## src/rtl/ace_fetch_pkg.sv

```systemverilog
// Shared types and constants for the ace fetch/issue stage.
package ace_fetch_pkg;

  localparam int unsigned FETCH_WIDTH = 8;
  localparam int unsigned INST_W      = 32;
  localparam int unsigned LINE_BYTES  = 32;
  localparam int unsigned OFFSET_W    = $clog2(FETCH_WIDTH);

  typedef enum logic [1:0] {
    ST_REQ,
    ST_WAIT,
    ST_HOLD,
    ST_DRAIN
  } fetch_state_e;

  typedef logic [FETCH_WIDTH-1:0][INST_W-1:0] bundle_t;
  typedef logic [FETCH_WIDTH-1:0]             slot_mask_t;

endpackage

```

## src/rtl/ace_fetch_issue_if.sv

```systemverilog
// Redirect, I-cache and decode-side signals of the fetch/issue stage.
interface ace_fetch_issue_if;
  logic         redirect_vld_i;
  logic [63:0]  redirect_pc_i;
  logic         icache_req_vld_o;
  logic [63:0]  icache_req_pc_o;
  logic         icache_req_rdy_i;
  logic         icache_rsp_vld_i;
  logic [255:0] icache_rsp_data_i;
  logic         instbuf_full_i;
  logic         pipe_load_decode_o;
  logic [31:0]  fetch_inst0_o, fetch_inst1_o, fetch_inst2_o, fetch_inst3_o;
  logic [31:0]  fetch_inst4_o, fetch_inst5_o, fetch_inst6_o, fetch_inst7_o;
  logic         fetch_inst0_vld_o, fetch_inst1_vld_o, fetch_inst2_vld_o, fetch_inst3_vld_o;
  logic         fetch_inst4_vld_o, fetch_inst5_vld_o, fetch_inst6_vld_o, fetch_inst7_vld_o;
  logic [63:0]  fetch_pc_o;

  modport master (
    input  redirect_vld_i, redirect_pc_i, icache_req_rdy_i, icache_rsp_vld_i,
           icache_rsp_data_i, instbuf_full_i,
    output icache_req_vld_o, icache_req_pc_o, pipe_load_decode_o, fetch_pc_o,
           fetch_inst0_o, fetch_inst1_o, fetch_inst2_o, fetch_inst3_o,
           fetch_inst4_o, fetch_inst5_o, fetch_inst6_o, fetch_inst7_o,
           fetch_inst0_vld_o, fetch_inst1_vld_o, fetch_inst2_vld_o, fetch_inst3_vld_o,
           fetch_inst4_vld_o, fetch_inst5_vld_o, fetch_inst6_vld_o, fetch_inst7_vld_o
  );

  modport slave (
    output redirect_vld_i, redirect_pc_i, icache_req_rdy_i, icache_rsp_vld_i,
           icache_rsp_data_i, instbuf_full_i,
    input  icache_req_vld_o, icache_req_pc_o, pipe_load_decode_o, fetch_pc_o,
           fetch_inst0_o, fetch_inst1_o, fetch_inst2_o, fetch_inst3_o,
           fetch_inst4_o, fetch_inst5_o, fetch_inst6_o, fetch_inst7_o,
           fetch_inst0_vld_o, fetch_inst1_vld_o, fetch_inst2_vld_o, fetch_inst3_vld_o,
           fetch_inst4_vld_o, fetch_inst5_vld_o, fetch_inst6_vld_o, fetch_inst7_vld_o
  );
endinterface

```

## src/rtl/fetch_vld_mask.sv

```systemverilog
// Maps the in-line word offset of the fetch PC to the valid-slot mask:
// slot N is valid when N >= offset.
module fetch_vld_mask
  import ace_fetch_pkg::*;
(
  input  logic [OFFSET_W-1:0] offset_i,
  output slot_mask_t          mask_o
);

  slot_mask_t all_ones;

  always_comb begin
    all_ones = '1;
    mask_o   = all_ones << offset_i;
  end

endmodule

```

## src/rtl/ace_fetch_issue.sv

```systemverilog
// Fetch/issue stage: requests one 32-byte I-cache line at a time, holds the
// returned bundle until decode accepts it, and handles retire redirects.
module ace_fetch_issue
  import ace_fetch_pkg::*;
#(
  parameter logic [63:0] RESET_PC = 64'h0
) (
  input  logic               clock,
  input  logic               reset_n,
  ace_fetch_issue_if.master  bus
);

  localparam logic [63:0] LINE_MASK = ~64'(LINE_BYTES - 1);

  fetch_state_e state_q, state_d;
  logic [63:0]  pc_q, pc_d;
  slot_mask_t   vld_q, vld_d;
  bundle_t      bundle_q, bundle_d;
  logic         req_vld_q, req_vld_d;
  logic         load;
  slot_mask_t   slot_mask;

  fetch_vld_mask u_vld_mask (
    .offset_i (pc_q[4:2]),
    .mask_o   (slot_mask)
  );

  // NOTE: every variable gets a default before the case so no path leaves it unassigned (no latch).
  always_comb begin
    state_d  = state_q;
    pc_d     = pc_q;
    vld_d    = vld_q;
    bundle_d = bundle_q;
    load     = 1'b0;

    if (bus.redirect_vld_i) begin
      // Redirect wins over every other event; a request still in flight must be drained.
      pc_d  = bus.redirect_pc_i & ~64'h3;
      vld_d = '0;
      unique case (state_q)
        ST_REQ:   state_d = (req_vld_q && bus.icache_req_rdy_i) ? ST_DRAIN : ST_REQ;
        ST_WAIT:  state_d = bus.icache_rsp_vld_i ? ST_REQ : ST_DRAIN;
        ST_HOLD:  state_d = ST_REQ;
        ST_DRAIN: state_d = bus.icache_rsp_vld_i ? ST_REQ : ST_DRAIN;
        default:  state_d = ST_REQ;
      endcase
    end else begin
      unique case (state_q)
        ST_REQ: begin
          if (req_vld_q && bus.icache_req_rdy_i) state_d = ST_WAIT;
        end
        ST_WAIT: begin
          if (bus.icache_rsp_vld_i) begin
            bundle_d = bus.icache_rsp_data_i;
            vld_d    = slot_mask;
            state_d  = ST_HOLD;
          end
        end
        ST_HOLD: begin
          if (!bus.instbuf_full_i) begin
            load    = 1'b1;
            pc_d    = (pc_q & LINE_MASK) + 64'(LINE_BYTES);
            vld_d   = '0;
            state_d = ST_REQ;
          end
        end
        ST_DRAIN: begin
          if (bus.icache_rsp_vld_i) state_d = ST_REQ;
        end
        default: state_d = ST_REQ;
      endcase
    end

    // The request valid is registered so it stays low throughout reset.
    req_vld_d = (state_d == ST_REQ);
  end

  // NOTE: sequential state uses non-blocking assignments so all flops update from pre-edge values.
  always_ff @(posedge clock) begin
    if (!reset_n) begin
      state_q   <= ST_REQ;
      pc_q      <= RESET_PC;
      vld_q     <= '0;
      req_vld_q <= 1'b0;
      // NOTE: the bundle register is reset because its contents are visible on the outputs.
      bundle_q  <= '0;
    end else begin
      state_q   <= state_d;
      pc_q      <= pc_d;
      vld_q     <= vld_d;
      req_vld_q <= req_vld_d;
      bundle_q  <= bundle_d;
    end
  end

  assign bus.icache_req_vld_o   = req_vld_q;
  assign bus.icache_req_pc_o    = pc_q & LINE_MASK;
  assign bus.pipe_load_decode_o = load;
  assign bus.fetch_pc_o         = pc_q;

  assign bus.fetch_inst0_o = bundle_q[0];
  assign bus.fetch_inst1_o = bundle_q[1];
  assign bus.fetch_inst2_o = bundle_q[2];
  assign bus.fetch_inst3_o = bundle_q[3];
  assign bus.fetch_inst4_o = bundle_q[4];
  assign bus.fetch_inst5_o = bundle_q[5];
  assign bus.fetch_inst6_o = bundle_q[6];
  assign bus.fetch_inst7_o = bundle_q[7];

  assign bus.fetch_inst0_vld_o = vld_q[0];
  assign bus.fetch_inst1_vld_o = vld_q[1];
  assign bus.fetch_inst2_vld_o = vld_q[2];
  assign bus.fetch_inst3_vld_o = vld_q[3];
  assign bus.fetch_inst4_vld_o = vld_q[4];
  assign bus.fetch_inst5_vld_o = vld_q[5];
  assign bus.fetch_inst6_vld_o = vld_q[6];
  assign bus.fetch_inst7_vld_o = vld_q[7];

endmodule

```

## src/flat_wrapper.sv

```systemverilog
// flat-port wrapper written by rule: the top's interface ports become plain ports
module ace_fetch_issue_flat import ace_fetch_pkg::*;
#(
  parameter logic [63:0] RESET_PC = 64'h0
)
  (clock, reset_n, bus_redirect_vld_i, bus_redirect_pc_i, bus_icache_req_rdy_i, bus_icache_rsp_vld_i, bus_icache_rsp_data_i, bus_instbuf_full_i, bus_icache_req_vld_o, bus_icache_req_pc_o, bus_pipe_load_decode_o, bus_fetch_pc_o, bus_fetch_inst0_o, bus_fetch_inst1_o, bus_fetch_inst2_o, bus_fetch_inst3_o, bus_fetch_inst4_o, bus_fetch_inst5_o, bus_fetch_inst6_o, bus_fetch_inst7_o, bus_fetch_inst0_vld_o, bus_fetch_inst1_vld_o, bus_fetch_inst2_vld_o, bus_fetch_inst3_vld_o, bus_fetch_inst4_vld_o, bus_fetch_inst5_vld_o, bus_fetch_inst6_vld_o, bus_fetch_inst7_vld_o);
  ace_fetch_issue_if bus_i ();
  input  logic clock;
  input  logic reset_n;
  input wire logic [$bits(bus_i.redirect_vld_i)-1:0] bus_redirect_vld_i;
  input wire logic [$bits(bus_i.redirect_pc_i)-1:0] bus_redirect_pc_i;
  input wire logic [$bits(bus_i.icache_req_rdy_i)-1:0] bus_icache_req_rdy_i;
  input wire logic [$bits(bus_i.icache_rsp_vld_i)-1:0] bus_icache_rsp_vld_i;
  input wire logic [$bits(bus_i.icache_rsp_data_i)-1:0] bus_icache_rsp_data_i;
  input wire logic [$bits(bus_i.instbuf_full_i)-1:0] bus_instbuf_full_i;
  output wire logic [$bits(bus_i.icache_req_vld_o)-1:0] bus_icache_req_vld_o;
  output wire logic [$bits(bus_i.icache_req_pc_o)-1:0] bus_icache_req_pc_o;
  output wire logic [$bits(bus_i.pipe_load_decode_o)-1:0] bus_pipe_load_decode_o;
  output wire logic [$bits(bus_i.fetch_pc_o)-1:0] bus_fetch_pc_o;
  output wire logic [$bits(bus_i.fetch_inst0_o)-1:0] bus_fetch_inst0_o;
  output wire logic [$bits(bus_i.fetch_inst1_o)-1:0] bus_fetch_inst1_o;
  output wire logic [$bits(bus_i.fetch_inst2_o)-1:0] bus_fetch_inst2_o;
  output wire logic [$bits(bus_i.fetch_inst3_o)-1:0] bus_fetch_inst3_o;
  output wire logic [$bits(bus_i.fetch_inst4_o)-1:0] bus_fetch_inst4_o;
  output wire logic [$bits(bus_i.fetch_inst5_o)-1:0] bus_fetch_inst5_o;
  output wire logic [$bits(bus_i.fetch_inst6_o)-1:0] bus_fetch_inst6_o;
  output wire logic [$bits(bus_i.fetch_inst7_o)-1:0] bus_fetch_inst7_o;
  output wire logic [$bits(bus_i.fetch_inst0_vld_o)-1:0] bus_fetch_inst0_vld_o;
  output wire logic [$bits(bus_i.fetch_inst1_vld_o)-1:0] bus_fetch_inst1_vld_o;
  output wire logic [$bits(bus_i.fetch_inst2_vld_o)-1:0] bus_fetch_inst2_vld_o;
  output wire logic [$bits(bus_i.fetch_inst3_vld_o)-1:0] bus_fetch_inst3_vld_o;
  output wire logic [$bits(bus_i.fetch_inst4_vld_o)-1:0] bus_fetch_inst4_vld_o;
  output wire logic [$bits(bus_i.fetch_inst5_vld_o)-1:0] bus_fetch_inst5_vld_o;
  output wire logic [$bits(bus_i.fetch_inst6_vld_o)-1:0] bus_fetch_inst6_vld_o;
  output wire logic [$bits(bus_i.fetch_inst7_vld_o)-1:0] bus_fetch_inst7_vld_o;
  assign bus_i.redirect_vld_i = bus_redirect_vld_i;
  assign bus_i.redirect_pc_i = bus_redirect_pc_i;
  assign bus_i.icache_req_rdy_i = bus_icache_req_rdy_i;
  assign bus_i.icache_rsp_vld_i = bus_icache_rsp_vld_i;
  assign bus_i.icache_rsp_data_i = bus_icache_rsp_data_i;
  assign bus_i.instbuf_full_i = bus_instbuf_full_i;
  assign bus_icache_req_vld_o = bus_i.icache_req_vld_o;
  assign bus_icache_req_pc_o = bus_i.icache_req_pc_o;
  assign bus_pipe_load_decode_o = bus_i.pipe_load_decode_o;
  assign bus_fetch_pc_o = bus_i.fetch_pc_o;
  assign bus_fetch_inst0_o = bus_i.fetch_inst0_o;
  assign bus_fetch_inst1_o = bus_i.fetch_inst1_o;
  assign bus_fetch_inst2_o = bus_i.fetch_inst2_o;
  assign bus_fetch_inst3_o = bus_i.fetch_inst3_o;
  assign bus_fetch_inst4_o = bus_i.fetch_inst4_o;
  assign bus_fetch_inst5_o = bus_i.fetch_inst5_o;
  assign bus_fetch_inst6_o = bus_i.fetch_inst6_o;
  assign bus_fetch_inst7_o = bus_i.fetch_inst7_o;
  assign bus_fetch_inst0_vld_o = bus_i.fetch_inst0_vld_o;
  assign bus_fetch_inst1_vld_o = bus_i.fetch_inst1_vld_o;
  assign bus_fetch_inst2_vld_o = bus_i.fetch_inst2_vld_o;
  assign bus_fetch_inst3_vld_o = bus_i.fetch_inst3_vld_o;
  assign bus_fetch_inst4_vld_o = bus_i.fetch_inst4_vld_o;
  assign bus_fetch_inst5_vld_o = bus_i.fetch_inst5_vld_o;
  assign bus_fetch_inst6_vld_o = bus_i.fetch_inst6_vld_o;
  assign bus_fetch_inst7_vld_o = bus_i.fetch_inst7_vld_o;
  ace_fetch_issue #(.RESET_PC(RESET_PC)) u_core (.clock(clock), .reset_n(reset_n), .bus(bus_i));
endmodule
```

## config.mk

```make
export PLATFORM = asap7
export DESIGN_NAME = ace_fetch_issue_flat
export DESIGN_NICKNAME = d
export VERILOG_FILES = /design/src/rtl/ace_fetch_pkg.sv /design/src/rtl/ace_fetch_issue_if.sv /design/src/rtl/fetch_vld_mask.sv /design/src/rtl/ace_fetch_issue.sv /design/src/flat_wrapper.sv
export SDC_FILE = /design/constraint.sdc
export NUM_CORES = 1
export LEC_CHECK = 0
export ABC_AREA = 1
export BUFFER_PORTS_ARGS = -buffer_cell BUFx4_ASAP7_75t_R
export CORE_UTILIZATION = 35
export CORNER = WC
export CTS_CLUSTER_DIAMETER = 50
export CTS_CLUSTER_SIZE = 28
export DETAILED_ROUTE_END_ITERATION = 6
export PLACE_DENSITY_LB_ADDON = 0.15
export SLEW_MARGIN = 40
export SYNTH_ARGS = -nofsm -noshare
export SYNTH_HDL_FRONTEND = slang
export SYNTH_HIERARCHICAL = 1
export SYNTH_MINIMUM_KEEP_SIZE = 0
export SYNTH_SLANG_ARGS = --single-unit
```

## constraint.sdc

```tcl
# times in ps, capacitances in fF
create_clock -name clock -period 410 [get_ports clock]
set_input_delay 41 -clock clock [delete_from_list [all_inputs] [get_ports clock]]
set_output_delay 41 -clock clock [all_outputs]
set_load 2 [all_outputs]
```

==> results of run 1 <==
==> placed cells by master, fill, tap and decap left out, types with 3 or more instances in the layout <==
master	n
OA211x2	265
AO22x1	11
NAND3x1	8
NAND2x1	360
BUFx6f	24
AOI21x1	68
NAND2x2	16
DFFHQNx1	329
BUFx4f	7
BUFx8	3
NOR2x1	109
BUFx4	711
AND3x1	12
OA21x2	23
INVx2	15
BUFx16f	12
BUFx3	29
OR3x1	12
BUFx2	709
OAI21x1	21
AO21x1	29
AOI22x1	44
AND2x2	28
NOR2x2	15
TIELOx1	7
BUFx12f	33
INVx1	348
AND4x1	3
==> sequential cells by signal, summed over array words and instances (netlist names) <==
name,cells
u_core/bus.fetch_pc_o,62
u_core/bus.fetch_inst0_o,32
u_core/bus.fetch_inst1_o,32
u_core/bus.fetch_inst2_o,32
u_core/bus.fetch_inst3_o,32
u_core/bus.fetch_inst4_o,32
u_core/bus.fetch_inst5_o,32
u_core/bus.fetch_inst6_o,32
u_core/bus.fetch_inst7_o,32
u_core/vld_q,8
u_core/state_q,2
u_core/bus.icache_req_vld_o,1
==> kinds of logic after synthesis <==
logic type / after synthesis / synth area share (%)
simple gates: 568 / 20.5
flops: 329 / 38.1
other cells: 2 / 0.0348
xor+xnor: 2 / 0.127
buf+inv: 814 / 19.7
compound gates: 463 / 21.6
==> report_power, final <==
part	switching (uW)	total (uW)	internal [uW]
sequential	23.9	821	796
combinational	164	419	250
clock	248	429	181
==> stage by stage <==
stage / instance area, sq um / TNS [ps] / std cells
5_1_grt: 372 / -3752 / 3520
4_1_cts: 360 / -220 / 3430
3_3_place_gp: 310 / 0 / 2828
3_5_place_dp: 311 / -14.9 / 2830
2_1_floorplan: 252 / -40.8 / 2184
6_report: 372 / -1062 / 3520
==> worst max-delay path by stage <==
stage / endpoint / slack [ps] / depth (start not counted)
after floorplan: u_core/bus.fetch_pc_o[56]$_SDFFE_PN0P_ / -10 / 9
after global placement: u_core/bus.fetch_pc_o[45]$_SDFFE_PN0P_ / 0.4 / 9
after detailed placement: u_core/bus.fetch_inst1_o[24]$_SDFFE_PN0P_ / -4 / 6
after CTS: bus_pipe_load_decode_o / -17 / 6
after global routing: bus_pipe_load_decode_o / -43 / 6
final: u_core/bus.fetch_inst5_o[0]$_SDFFE_PN0P_ / -22 / 7
==> final cells by class <==
type / instances / area, sq um
tap: 248 / 7.23
tie: 8 / 0.350
fill: 3682 / 344
timing repair buffer: 1518 / 141
clock buffer: 15 / 4.37
multi-input combinational: 1033 / 107
clock inverter: 2 / 0.262
sequential: 329 / 95.9
inverter: 367 / 16.4
==> repair_timing <==
item | CTS | global route
endpoints found under the setup margin | 58 | 297
pin swaps | 17 | 52
setup buffers | 8 | 29
cloned | 2 | 20
hold buffers | 573 | 42
gates resized for setup | 37 | 112
hold endpoints to repair | 321 | 28
==> worst max-delay path, stage by stage (launching register included) <==
cell      delay, ps
DFFHQNx1         86
BUFx2            42
OR4x2            71
BUFx12f          37
BUFx12f          37
BUFx12f          46
NAND2x1          17
OA211x2          42
==> per-layer routing <==
| layer | vias up | track usage, % |
|---|---|---|
| M6 | 0 | 0 |
| M7 | - | 0 |
| M2 | 11182 | 22.7 |
| M4 | 445 | 4.66 |
| M3 | 1294 | 20.9 |
| M5 | 0 | 3.28 |
| M1 | 8725 | - |
==> impl.org, run 1 <==
** Power and ir drop
- For this design the ratio of total power to cell area is 4480 nW/um^2.
- Worst ir drop on vdd :: 0.00444 V
- Leakage component of the power :: 6.01 uW
- Power Total :: 1670 uW

** Yosys
- DFFHQNx1 takes more of the synthesized area than any other cell.
- By area the synthesized netlist is led by DFFHQNx1 38%, NAND2x1 13%, OA211x2 12%, BUFx2 12%, INVx1 6.3%.
- The Yosys step of the flow raised 34 warnings.
- Most frequent cell after synthesis :: BUFx2
- Most frequently used flop master after synthesis :: DFFHQNx1
- In this run the cell area of the synthesized design comes to 252 sq um.
- Synthesis instantiated 31 different standard cells from the library.
- In the synthesized netlist the async set-or-reset flop fraction comes to 0%.
- Area share of the leading cell type in the synthesized netlist :: 38.1%
- The average instance in the mapped netlist occupies 0.116 sq um.
- Counting instances in the post-synthesis netlist gives the leading cell types as 415 x BUFx2, 367 x NAND2x1, 363 x INVx1.
- Gate count of the mapped netlist :: 2,178
- Number of storage elements in the synthesis netlist :: 329
- Portion of the post-synthesis area used by sequential elements :: 38.1%

** Die
- Number of rows created at floorplan :: 99
- Die Footprint :: 830 sq um
- The initial utilization of the core area, before any placement, comes to 35.1%.
- The floorplan step set the die width to 28.8 microns.
- From bottom edge to top edge, the die measures 28.8 microns.
- Core box area :: 716 sq um
- During I/O placement, the number of pins put on the boundary was 720.

** CTS
- Clock Tree Root :: BUFx8
- Clock insertion delay at the later pin of the skew report :: 126 ps
- Clock tree synthesis found a total of 329 sinks.
- In this run the number of H-tree levels came out at 1.
- CTS Buf Count :: 15
- In this run the deepest clock path goes through 3 buffers.
- TritonCTS clock tree :: done
- Clock-pin slew was measured on the worst setup and hold paths at 29 ps.

** Drt
- For this block, wires on M2 add up to 2.92 mm.
- Number of vias in the routed layout :: 21,646
- Routed signal wires occupy layers up through M5.
- The count of nets left with antenna violations once routing finished came out at 0.
- Drt pass-1 iters :: 4
- M4 wire length :: 804 microns
- Routed vias/inst :: 6.15
- Post-route DRC :: 0
- The final layout contains routed wiring with a total length of 7.80 mm.
- Wire segments on M3 add up to 3.65 mm in the final route.
- Number of design-rule violations left by the first detailed-router iteration :: 254
- Routed length per instance :: 2.21 microns

** Global route
- For this run the aggregate overflow at the end of global routing stands at 0.
- Combined global-route utilization of all metal layers :: 10.5%
- First-pass GRT wire length :: 11.2 mm
- Maximum number of pins on one net before global-route repair :: 85
- Via count of the first global-routing pass :: 20,648

** Critical path
- For the worst setup path, the data arrival time is 527 ps.
- Measured in cells, the most critical reg-to-reg path has a length of 7.
- Worst reg2reg path endpoint :: u_core/bus.fetch_inst5_o[0]$_SDFFE_PN0P_
- The worst register-to-register path begins at u_core/state_q[0]$_SDFF_PN0_.
- In this run the register-to-register setup slack is -22 ps.
- STA classifies the critical path startpoint as a register.
- Element type at the critical path end :: register
- Worst Setup SP :: u_core/state_q[0]$_SDFF_PN0_
- STA puts the critical path data required time at 506 ps.
- The worst setup path is of the register to register kind.
- Crit path max fanout :: 15

** Layout
- Measured on the finished design, the core utilization comes to 52.0%.
- The post-route netlist has 58.3% of its cells at a drive strength greater than 1.
- The area growth from synthesis to layout is 48.0%.
- For this run, the post-layout net count is 3,598.
- Antenna diodes :: 0

** Timing
- The count of final max-slew check failures is 0.
- Clock period minus final worst setup slack :: 432 ps
- Fmax achieved :: 2.32 GHz
- Worst hold-check slack :: 7.65 ps
- For the pin with the worst max-slew slack, the measured transition is 188 ps.
- Clock skew on the completed layout was measured at 13.9 ps.
- Setup repair after global routing could not meet its margin everywhere.
- Final worst setup slack :: -21.6 ps
- The final number of hold-violating endpoints was 0.
- Of the available clock period, the critical path in the final layout requires 105%.
- Setup violations, final :: 133
- Relative slew slack :: 41.2%

** Worst hold path
- Worst Hold Endpoint :: u_core/bus.fetch_inst4_o[12]$_SDFFE_PN0P_
- In this run the worst hold path is classified as input pin to register.
- Along the worst hold path, the cell count comes to 3.
- The worst hold path begins at bus_icache_rsp_data_i[140].

** Place
- In this run the tool buffered the top-level ports with 710 buffer cells.
- Detailed placement ended at an HPWL of 5.76 mm.
- At the end of routability-driven placement, the weighted congestion stood at 0.593.
- Worst setup timing slack at the placement stage :: -3.85 ps

** Status
- Result of the run :: complete, but fails checks
- The final reports fail on setup timing.

** Flow run
- # Max-Cap Violations :: 0
(Power assumes the default switching activity.)
==> inputs of run 2 (changes only) <==
--- a/config.mk
+++ b/config.mk
@@ -13,6 +13,7 @@
 export CTS_CLUSTER_SIZE = 28
 export DETAILED_ROUTE_END_ITERATION = 6
 export PLACE_DENSITY_LB_ADDON = 0.15
+export SETUP_SLACK_MARGIN = 50.0
 export SLEW_MARGIN = 40
 export SYNTH_ARGS = -nofsm -noshare
 export SYNTH_HDL_FRONTEND = slang
==> run 2 against run 1 <==
  * The flow still finishes with violations (setup timing)
  * Sequential share of layout area decreased by 2.6 points
  * Via count rose by 3.0%
  * Final area increased by 11%
  * Final cell count rose by 2.8%
  * Worst setup slack gained 0.20 ps
  * Critical path depth rose by 3
  * Count of clock-buffer cells in the layout did not move
  * Fmax hardly changed
  * Die area did not move
  * Total power grew 4.4%
  * Critical path type unchanged
==> impl.org, run 2 (synthesis gave the netlist of run 1 again) <==
** Flow run
- The tool flagged a number of max-cap violations equal to 0.

** Place
- After detailed placement, the design holds a cell count of 2,868.
- # port buffers :: 710
- Routability-driven placement finished with a final weighted congestion of 0.578.
- Detailed Place HPWL :: 5.94 mm

** Layout
- Final std cells w/o fill :: 3,618
- Number of fill cells :: 3,491
- Growth of design area from synthesis to finish :: 64.8%
- Flip-flop count of the largest register after layout :: 62
- Leading cell types in the layout, fill and taps excluded :: 664 x BUFx4, 652 x BUFx2, 329 x DFFHQNx1
- In the final layout, the multi-input gates occupy 124 sq um.
- The sequential cells in the finished layout cover a total of 95.9 sq um.
- The repair_antennas step left the layout with diodes totalling 0.
- Fraction of layout instances using a drive strength above 1 :: 68.8%
- Most common cell after layout, fill and taps aside :: BUFx4
- Measured on the finished design, the core utilization comes to 57.9%.
- At the end of the flow, the number of nets in the layout was 3,697.

** Global route
- The first global-routing pass estimated 11.9 mm of wire.
- The via count of the first global-routing pass is 21,630.
- Global routing consumed, over all layers together, 11.2% of the routing resources.
- Entering global routing, the biggest net connects 72 pins.
- Total global routing overflow :: 0

** CTS
- CTS built an H-tree with a depth of 1.
- After clock tree synthesis, the clock-pin slew on the worst setup and hold paths is 30 ps.
- Counting every sink on the clock net gives 329.
- TritonCTS built the clock tree.
- The clock passes through at most 3 buffers.
- Clock Tree Root :: BUFx8
- The number of clock buffers added by TritonCTS is 15.
- Clock insertion delay at the later pin of the skew report :: 125 ps

** Timing
- Measured against its own limit, the worst slew margin works out to 49.7%.
- Setup repair after global routing could not meet its margin everywhere.
- In the finished design, the share of the clock period the worst path needs comes to 105%.
- Setup violations remaining at the end of the flow were counted as 87.
- The count of final max-slew check failures came to 0.
- Across the routed clock network, the largest skew measured is 13.7 ps.
- After layout, the minimum clock period comes to 431 ps.
- Hold timing on the final database bottoms out at a slack of 5.52 ps.
- The final number of hold-violating endpoints came to 0.
- In the post-route analysis, the smallest setup slack over all paths is -21.4 ps.
- Fmax achieved :: 2.32 GHz
- For the pin with the worst max-slew slack, the measured transition is 161 ps.

** Power and ir drop
- Leakage component of the power :: 7.39 uW
- Net switching is 26.5% of the power.
- Per report_power, the combinational group accounts for 28.1% of the total.
- Net switching power of the design :: 462 uW
- Design internal power :: 1270 uW
- Power Dens Cells :: 4200 nW/um^2
- Across the VDD grid, the largest voltage drop is 0.00378 V.
- Clk network pwr share :: 24.4%
- Part of the power in registers :: 47.5%
- Total power for the finished layout comes to 1740 uW.

** Worst hold path
- In this run the most critical hold path is launched from bus_icache_rsp_data_i[129].
- Hold WC Path Type :: input pin to register

** Critical path
- Worst endpoint data arrival time :: 527 ps
- Data on the critical path is required at its endpoint by 506 ps.
- STA classifies the critical path endpoint as a register.
- Crit path max fanout :: 5
- The critical path is of the register to register type.
- In this run the worst setup path begins at u_core/bus.fetch_pc_o[6]$_SDFFE_PN0P_.
- STA classifies the critical path startpoint as a register.
- Beginning of the worst register-to-register path :: u_core/bus.fetch_pc_o[6]$_SDFFE_PN0P_

** Drt
- Number of design-rule violations left by the first detailed-router iteration :: 472
- The routed layout has 22,297 vias.
- Dividing the detail-routed via count by the number of cells gives 6.16.
- Drt pass-1 iters :: 4
- Post-route DRC :: 0
- Wires add up to 8.21 mm.
- Final antenna-violating net count :: 0
- After detailed routing, the average wire length per cell comes to 2.27 microns.

** Die
- Die Footprint :: 830 sq um
- Effective utilization at floorplan :: 35.1%
- Core box area :: 716 sq um
- Number of rows created at floorplan :: 99
- Die Span Y :: 28.8 microns
- Die Span X :: 28.8 microns
- 720 I/O pins were placed.

** Status
- Result of the run :: complete, but fails checks
- The final reports fail on setup timing.
-- run 2: changes by cell type in the layout (fill, tap and decap cells not counted), moves of 20 or more --
cell and change:
BUFx12f +55, BUFx2 -57, BUFx3 +47, BUFx4 -47
BUFx4f +20, BUFx6f +75, INVx1 -34, NAND2x1 -263
NAND2x2 +263
-- run 2: final timing paths --
check,cells past startpoint,to,slack (ps)
setup / recovery,10,u_core/bus.fetch_pc_o[61]$_SDFFE_PN0P_,-21
hold / removal,3,u_core/bus.fetch_inst4_o[1]$_SDFFE_PN0P_,6
setup reg to reg,10,u_core/bus.fetch_pc_o[61]$_SDFFE_PN0P_,-21
hold reg to reg,2,u_core/bus.fetch_pc_o[63]$_SDFFE_PN0P_,109
-- run 2: through the flow --
stage,setup slack (ps),cell area [sq um],TNS [ps]
2_1_floorplan,-10.0,274,-40.2
3_3_place_gp,-8.38,328,-352
3_5_place_dp,-11.9,328,-499
4_1_cts,-19.0,395,-985
5_1_grt,-32.5,415,-3015
6_report,-21.4,415,-544
-- run 2: what timing repair did --
item                                    CTS  global route
endpoints found under the setup margin  439           450
hold endpoints to repair                319            70
setup buffers                            61            75
cloned                                   49             5
pin swaps                                78            67
hold buffers                            474            70
gates resized for setup                 371           311
-- run 2: worst max-delay path: stages (launching register included) --
cell and delay (ps):
DFFHQNx1 94, NOR2x2 32, NAND2x2 36, NOR2x2 27, NAND2x2 45, NOR2x1 41
NAND2x1 40, INVx2 25, AOI21x1 22, NAND2x1 18, AOI21x1 18
-- run 2: cell type report --
| type | count | area share [%] |
|---|---|---|
| repair inverters | 3 | 0.0703 |
| clock buffers | 15 | 1.06 |
| multi-input cells | 1034 | 29.9 |
| clock inverters | 1 | 0.0281 |
| tie cells | 8 | 0.0844 |
| repair buffers | 1613 | 39.6 |
| flip-flops and latches | 329 | 23.1 |
| well taps | 248 | 1.74 |
| inverters | 367 | 4.35 |
-- run 2: metal layers --
layer	track usage [%]	routed length, microns	vias to the layer above
M1	-	-	8922
M2	24.8	3080	11663
M3	23.0	3980	1286
M4	3.78	758	424
M5	3.16	387	2
M6	0	1	0
M7	0	0	-
-- run 2: power groups by stage --
| stage | registers, uW | clock network [uW] | logic [uW] |
|---|---|---|---|
| 6_report | 827 | 425 | 490 |
| 2_1_floorplan | 853 | 0 | 225 |
| 3_3_place_gp | 853 | 0 | 342 |
| 3_5_place_dp | 854 | 0 | 345 |
| 4_1_cts | 827 | 432 | 452 |
| 5_1_grt | 828 | 451 | 509 |
==> inputs of run 3 (changes only) <==
--- a/config.mk
+++ b/config.mk
@@ -6,12 +6,13 @@
 export NUM_CORES = 1
 export LEC_CHECK = 0
 export ABC_AREA = 1
-export BUFFER_PORTS_ARGS = -buffer_cell BUFx4_ASAP7_75t_R
+export ABC_CLOCK_PERIOD_IN_PS = 410
 export CORE_UTILIZATION = 35
 export CORNER = WC
 export CTS_CLUSTER_DIAMETER = 50
 export CTS_CLUSTER_SIZE = 28
 export DETAILED_ROUTE_END_ITERATION = 6
+export DONT_BUFFER_PORTS = 1
 export PLACE_DENSITY_LB_ADDON = 0.15
 export SETUP_SLACK_MARGIN = 50.0
 export SLEW_MARGIN = 40
@@ -20,3 +21,4 @@
 export SYNTH_HIERARCHICAL = 1
 export SYNTH_MINIMUM_KEEP_SIZE = 0
 export SYNTH_SLANG_ARGS = --single-unit
+export TNS_END_PERCENT = 30
==> run 3 against run 2 <==
  * The flow finishes with violations (hold timing, setup timing)
  * Final area down 20%
  * Largest cell class is now multi-input combinational cells
  * Register-to-register slack about the same
  * Non-clock buffer count down 417
  * Clock power about the same
  * Sequential cell count unchanged
  * Fmax up 0.16%
  * Sequential share of layout area up 5.7 points
  * Critical endpoint is now u_core/bus.fetch_inst6_o[13]$_SDFFE_PN0P_
==> impl.org, run 3 (synthesis gave the netlist of run 1 again) <==
** Status
- The run finished, with violations left.
- Violated checks :: hold timing, setup timing

** Place
- Worst setup timing slack at the placement stage :: -22.8 ps
- # placed instances :: 2,142
- At the end of routability-driven placement, the weighted congestion stood at 0.593.
- Detailed Place HPWL :: 5.01 mm
- # port buffers :: 0

** Power and ir drop
- Power Total :: 1590 uW
- Leakage component of the power :: 4.56 uW
- Power spread over the standard cell area amounts to 4800 nW/um^2.
- Worst ir drop on vdd :: 0.00509 V

** Layout
- For this run, the number of standard cells in the final layout without fillers is 3,200.
- Fraction of layout instances using a drive strength above 1 :: 56.4%
- Number of nets in the finished design :: 3,278
- In the final layout, the multi-input gates occupy 112 sq um.
- The sequential cells in the finished layout cover a total of 95.9 sq um.
- Most common cell after layout, fill and taps aside :: BUFx2
- The area growth from synthesis to layout is 32.1%.
- The register with the most flip-flops in the layout has 62 of them.
- Number of fill cells :: 3,255
- The top cell types in the final layout, fill and taps aside, are 1,093 x BUFx2, 349 x INVx1, 329 x DFFHQNx1.
- The number of antenna diodes in the final layout is 0.

** Worst hold path
- Hold WC Path Type :: input pin to register

** Timing
- Measured slew at the worst slew-check pin :: 264 ps
- For the final database, setup skew stands at 11.9 ps.
- The final number of hold-violating endpoints is 13.
- Worst hold-check slack :: -35.2 ps
- Clock period minus final worst setup slack :: 431 ps
- The count of final max-slew check failures came to 0.
- Derived from the worst setup path, the maximum achievable clock frequency is 2.32 GHz.
- Setup violations, final :: 197
- Relative slew slack :: 17.5%
- Share of the clock period used by the worst path after layout :: 105%
- Setup repair after global routing could not meet its margin everywhere.
- In the post-route analysis, the smallest setup slack over all paths is -20.7 ps.

** Critical path
- The worst setup path is launched from a register.
- Crit path max fanout :: 28
- Slowest stage delay, CP :: 94 ps
- For this design, the slowest cell found on the critical path is OR4x2.
- The number of buffers and inverters on the critical path is 3.
- STA classifies the critical path endpoint as a register.
- For the worst setup path, the data required time is 515 ps.
- The critical path goes through BUFx3 > OR4x2 > BUFx6f > BUFx12f > NAND2x1 > OA211x2.
- Data arrives at the worst endpoint at 535 ps.
- The critical path is of the register to register type.
- The cell family contributing the most delay on the critical path is buffers and inverters.

** Global route
- For this run, the total global-route usage over all layers was measured as 9.40%.
- In the global route stage, M3 resource usage came out at 18.3%.
- Entering global routing, the biggest net connects 275 pins.
- M4 capacity usage during global routing :: 4.04%
- The first global-routing pass estimated 9.92 mm of wire.
- Global-route M2 utilization :: 20.8%
- Total global routing overflow :: 0
- M2 is the most crowded layer.
- Via count of the first global-routing pass :: 17,281

** CTS
- Buffers inserted during clock tree synthesis total 15.
- Number of sinks on the clock net :: 329
- Largest buffer count on any clock path :: 3
- Reg clk slew, reported paths :: 30 ps
- For the worst-skew pair, the clock arrives at the later sink with an insertion delay of 130 ps.
- Clock tree synthesis selected as its root buffer the cell BUFx8.
- TritonCTS clock tree :: done
- Depth of the CTS H-tree :: 1

** Drt
- In the routed layout, each cell is associated on average with a via count of 6.57.
- Post-route DRC :: 0
- Drt pass-1 iters :: 4
- Number of vias in the routed layout :: 21,021
- In this run the remaining antenna-violating nets after routing total 0.
- Routed length per instance :: 2.34 microns
- Routed Wire Length :: 7.50 mm
- Number of design-rule violations left by the first detailed-router iteration :: 318

** Die
- 720 I/O pins were placed.
- Number of rows created at floorplan :: 99
- The floorplan step defined a die boundary enclosing 830 sq um.
- The die is 28.8 microns wide.
- Once the floorplan was initialized, standard cells occupied 35.1% of the core.
- Core box area :: 716 sq um
- Die Span Y :: 28.8 microns

** Flow run
- The tool flagged a number of max-cap violations equal to 0.
-- run 3: changes by cell type in the layout (fill, tap and decap cells not counted), sizes merged --
cell	previous run	this run
BUF	1628	1211
AND2	30	29
-- run 3: worst reg2reg max path, stage delays in order (launching register included) --
cell,delay (ps)
DFFHQNx1,89
BUFx3,38
OR4x2,94
BUFx6f,56
BUFx12f,61
NAND2x1,31
OA211x2,41
-- run 3: stage by stage --
| stage | util [%] | cell area [sq um] | setup TNS (ps) | hold WS (ps) |
|---|---|---|---|---|
| 2_1_floorplan | - | 259 | -40.2 | 50.6 |
| 3_3_place_gp | 34.0 | 243 | -123 | 51.0 |
| 3_5_place_dp | 34.0 | 243 | -134 | 51.4 |
| 4_1_cts | 40.3 | 288 | -198 | -60.2 |
| 5_1_grt | 46.4 | 332 | -4513 | -42.8 |
| 6_report | 46.4 | 332 | -2074 | -35.2 |
-- run 3: path summary, 6_finish.rpt --
kind         slack [ps]  depth (start not counted)                              startpoint                                         to
max                 -21                          6            u_core/state_q[0]$_SDFF_PN0_  u_core/bus.fetch_inst6_o[13]$_SDFFE_PN0P_
min                 -35                          2              bus_icache_rsp_data_i[179]  u_core/bus.fetch_inst5_o[19]$_SDFFE_PN0P_
max reg2reg         -21                          6            u_core/state_q[0]$_SDFF_PN0_  u_core/bus.fetch_inst6_o[13]$_SDFFE_PN0P_
min reg2reg         108                          2  u_core/bus.fetch_pc_o[63]$_SDFFE_PN0P_     u_core/bus.fetch_pc_o[63]$_SDFFE_PN0P_
-- run 3: what timing repair did --
action | 4_1_cts | 5_1_grt
endpoints found under the hold margin | 321 | 303
pin swaps | 70 | 64
hold buffers | 441 | 534
setup buffers | 34 | 16
cloned | 7 | 3
setup endpoints to repair | 387 | 421
-- run 3: per-layer routing --
layer,wire length (microns),vias to the layer above
M1,-,8085
M2,2740,10895
M3,3530,1554
M4,856,485
M5,373,2
M6,0,0
M7,0,-
-- run 3: report_power, final --
| part | internal [uW] | switching (uW) | total [uW] |
|---|---|---|---|
| clock network | 181 | 245 | 426 |
| registers | 796 | 26.1 | 823 |
| logic | 183 | 160 | 346 |
| total | 1160 | 431 | 1590 |
-- run 3: area by class of cell --
type / count / area share [%]
sequential: 329 / 28.9
tap: 248 / 2.18
clock inverter: 2 / 0.0789
multi-input combinational: 1033 / 33.7
timing repair buffer: 1196 / 28.7
clock buffer: 15 / 1.32
timing repair inverter: 2 / 0.0526
tie: 8 / 0.105
inverter: 367 / 4.96
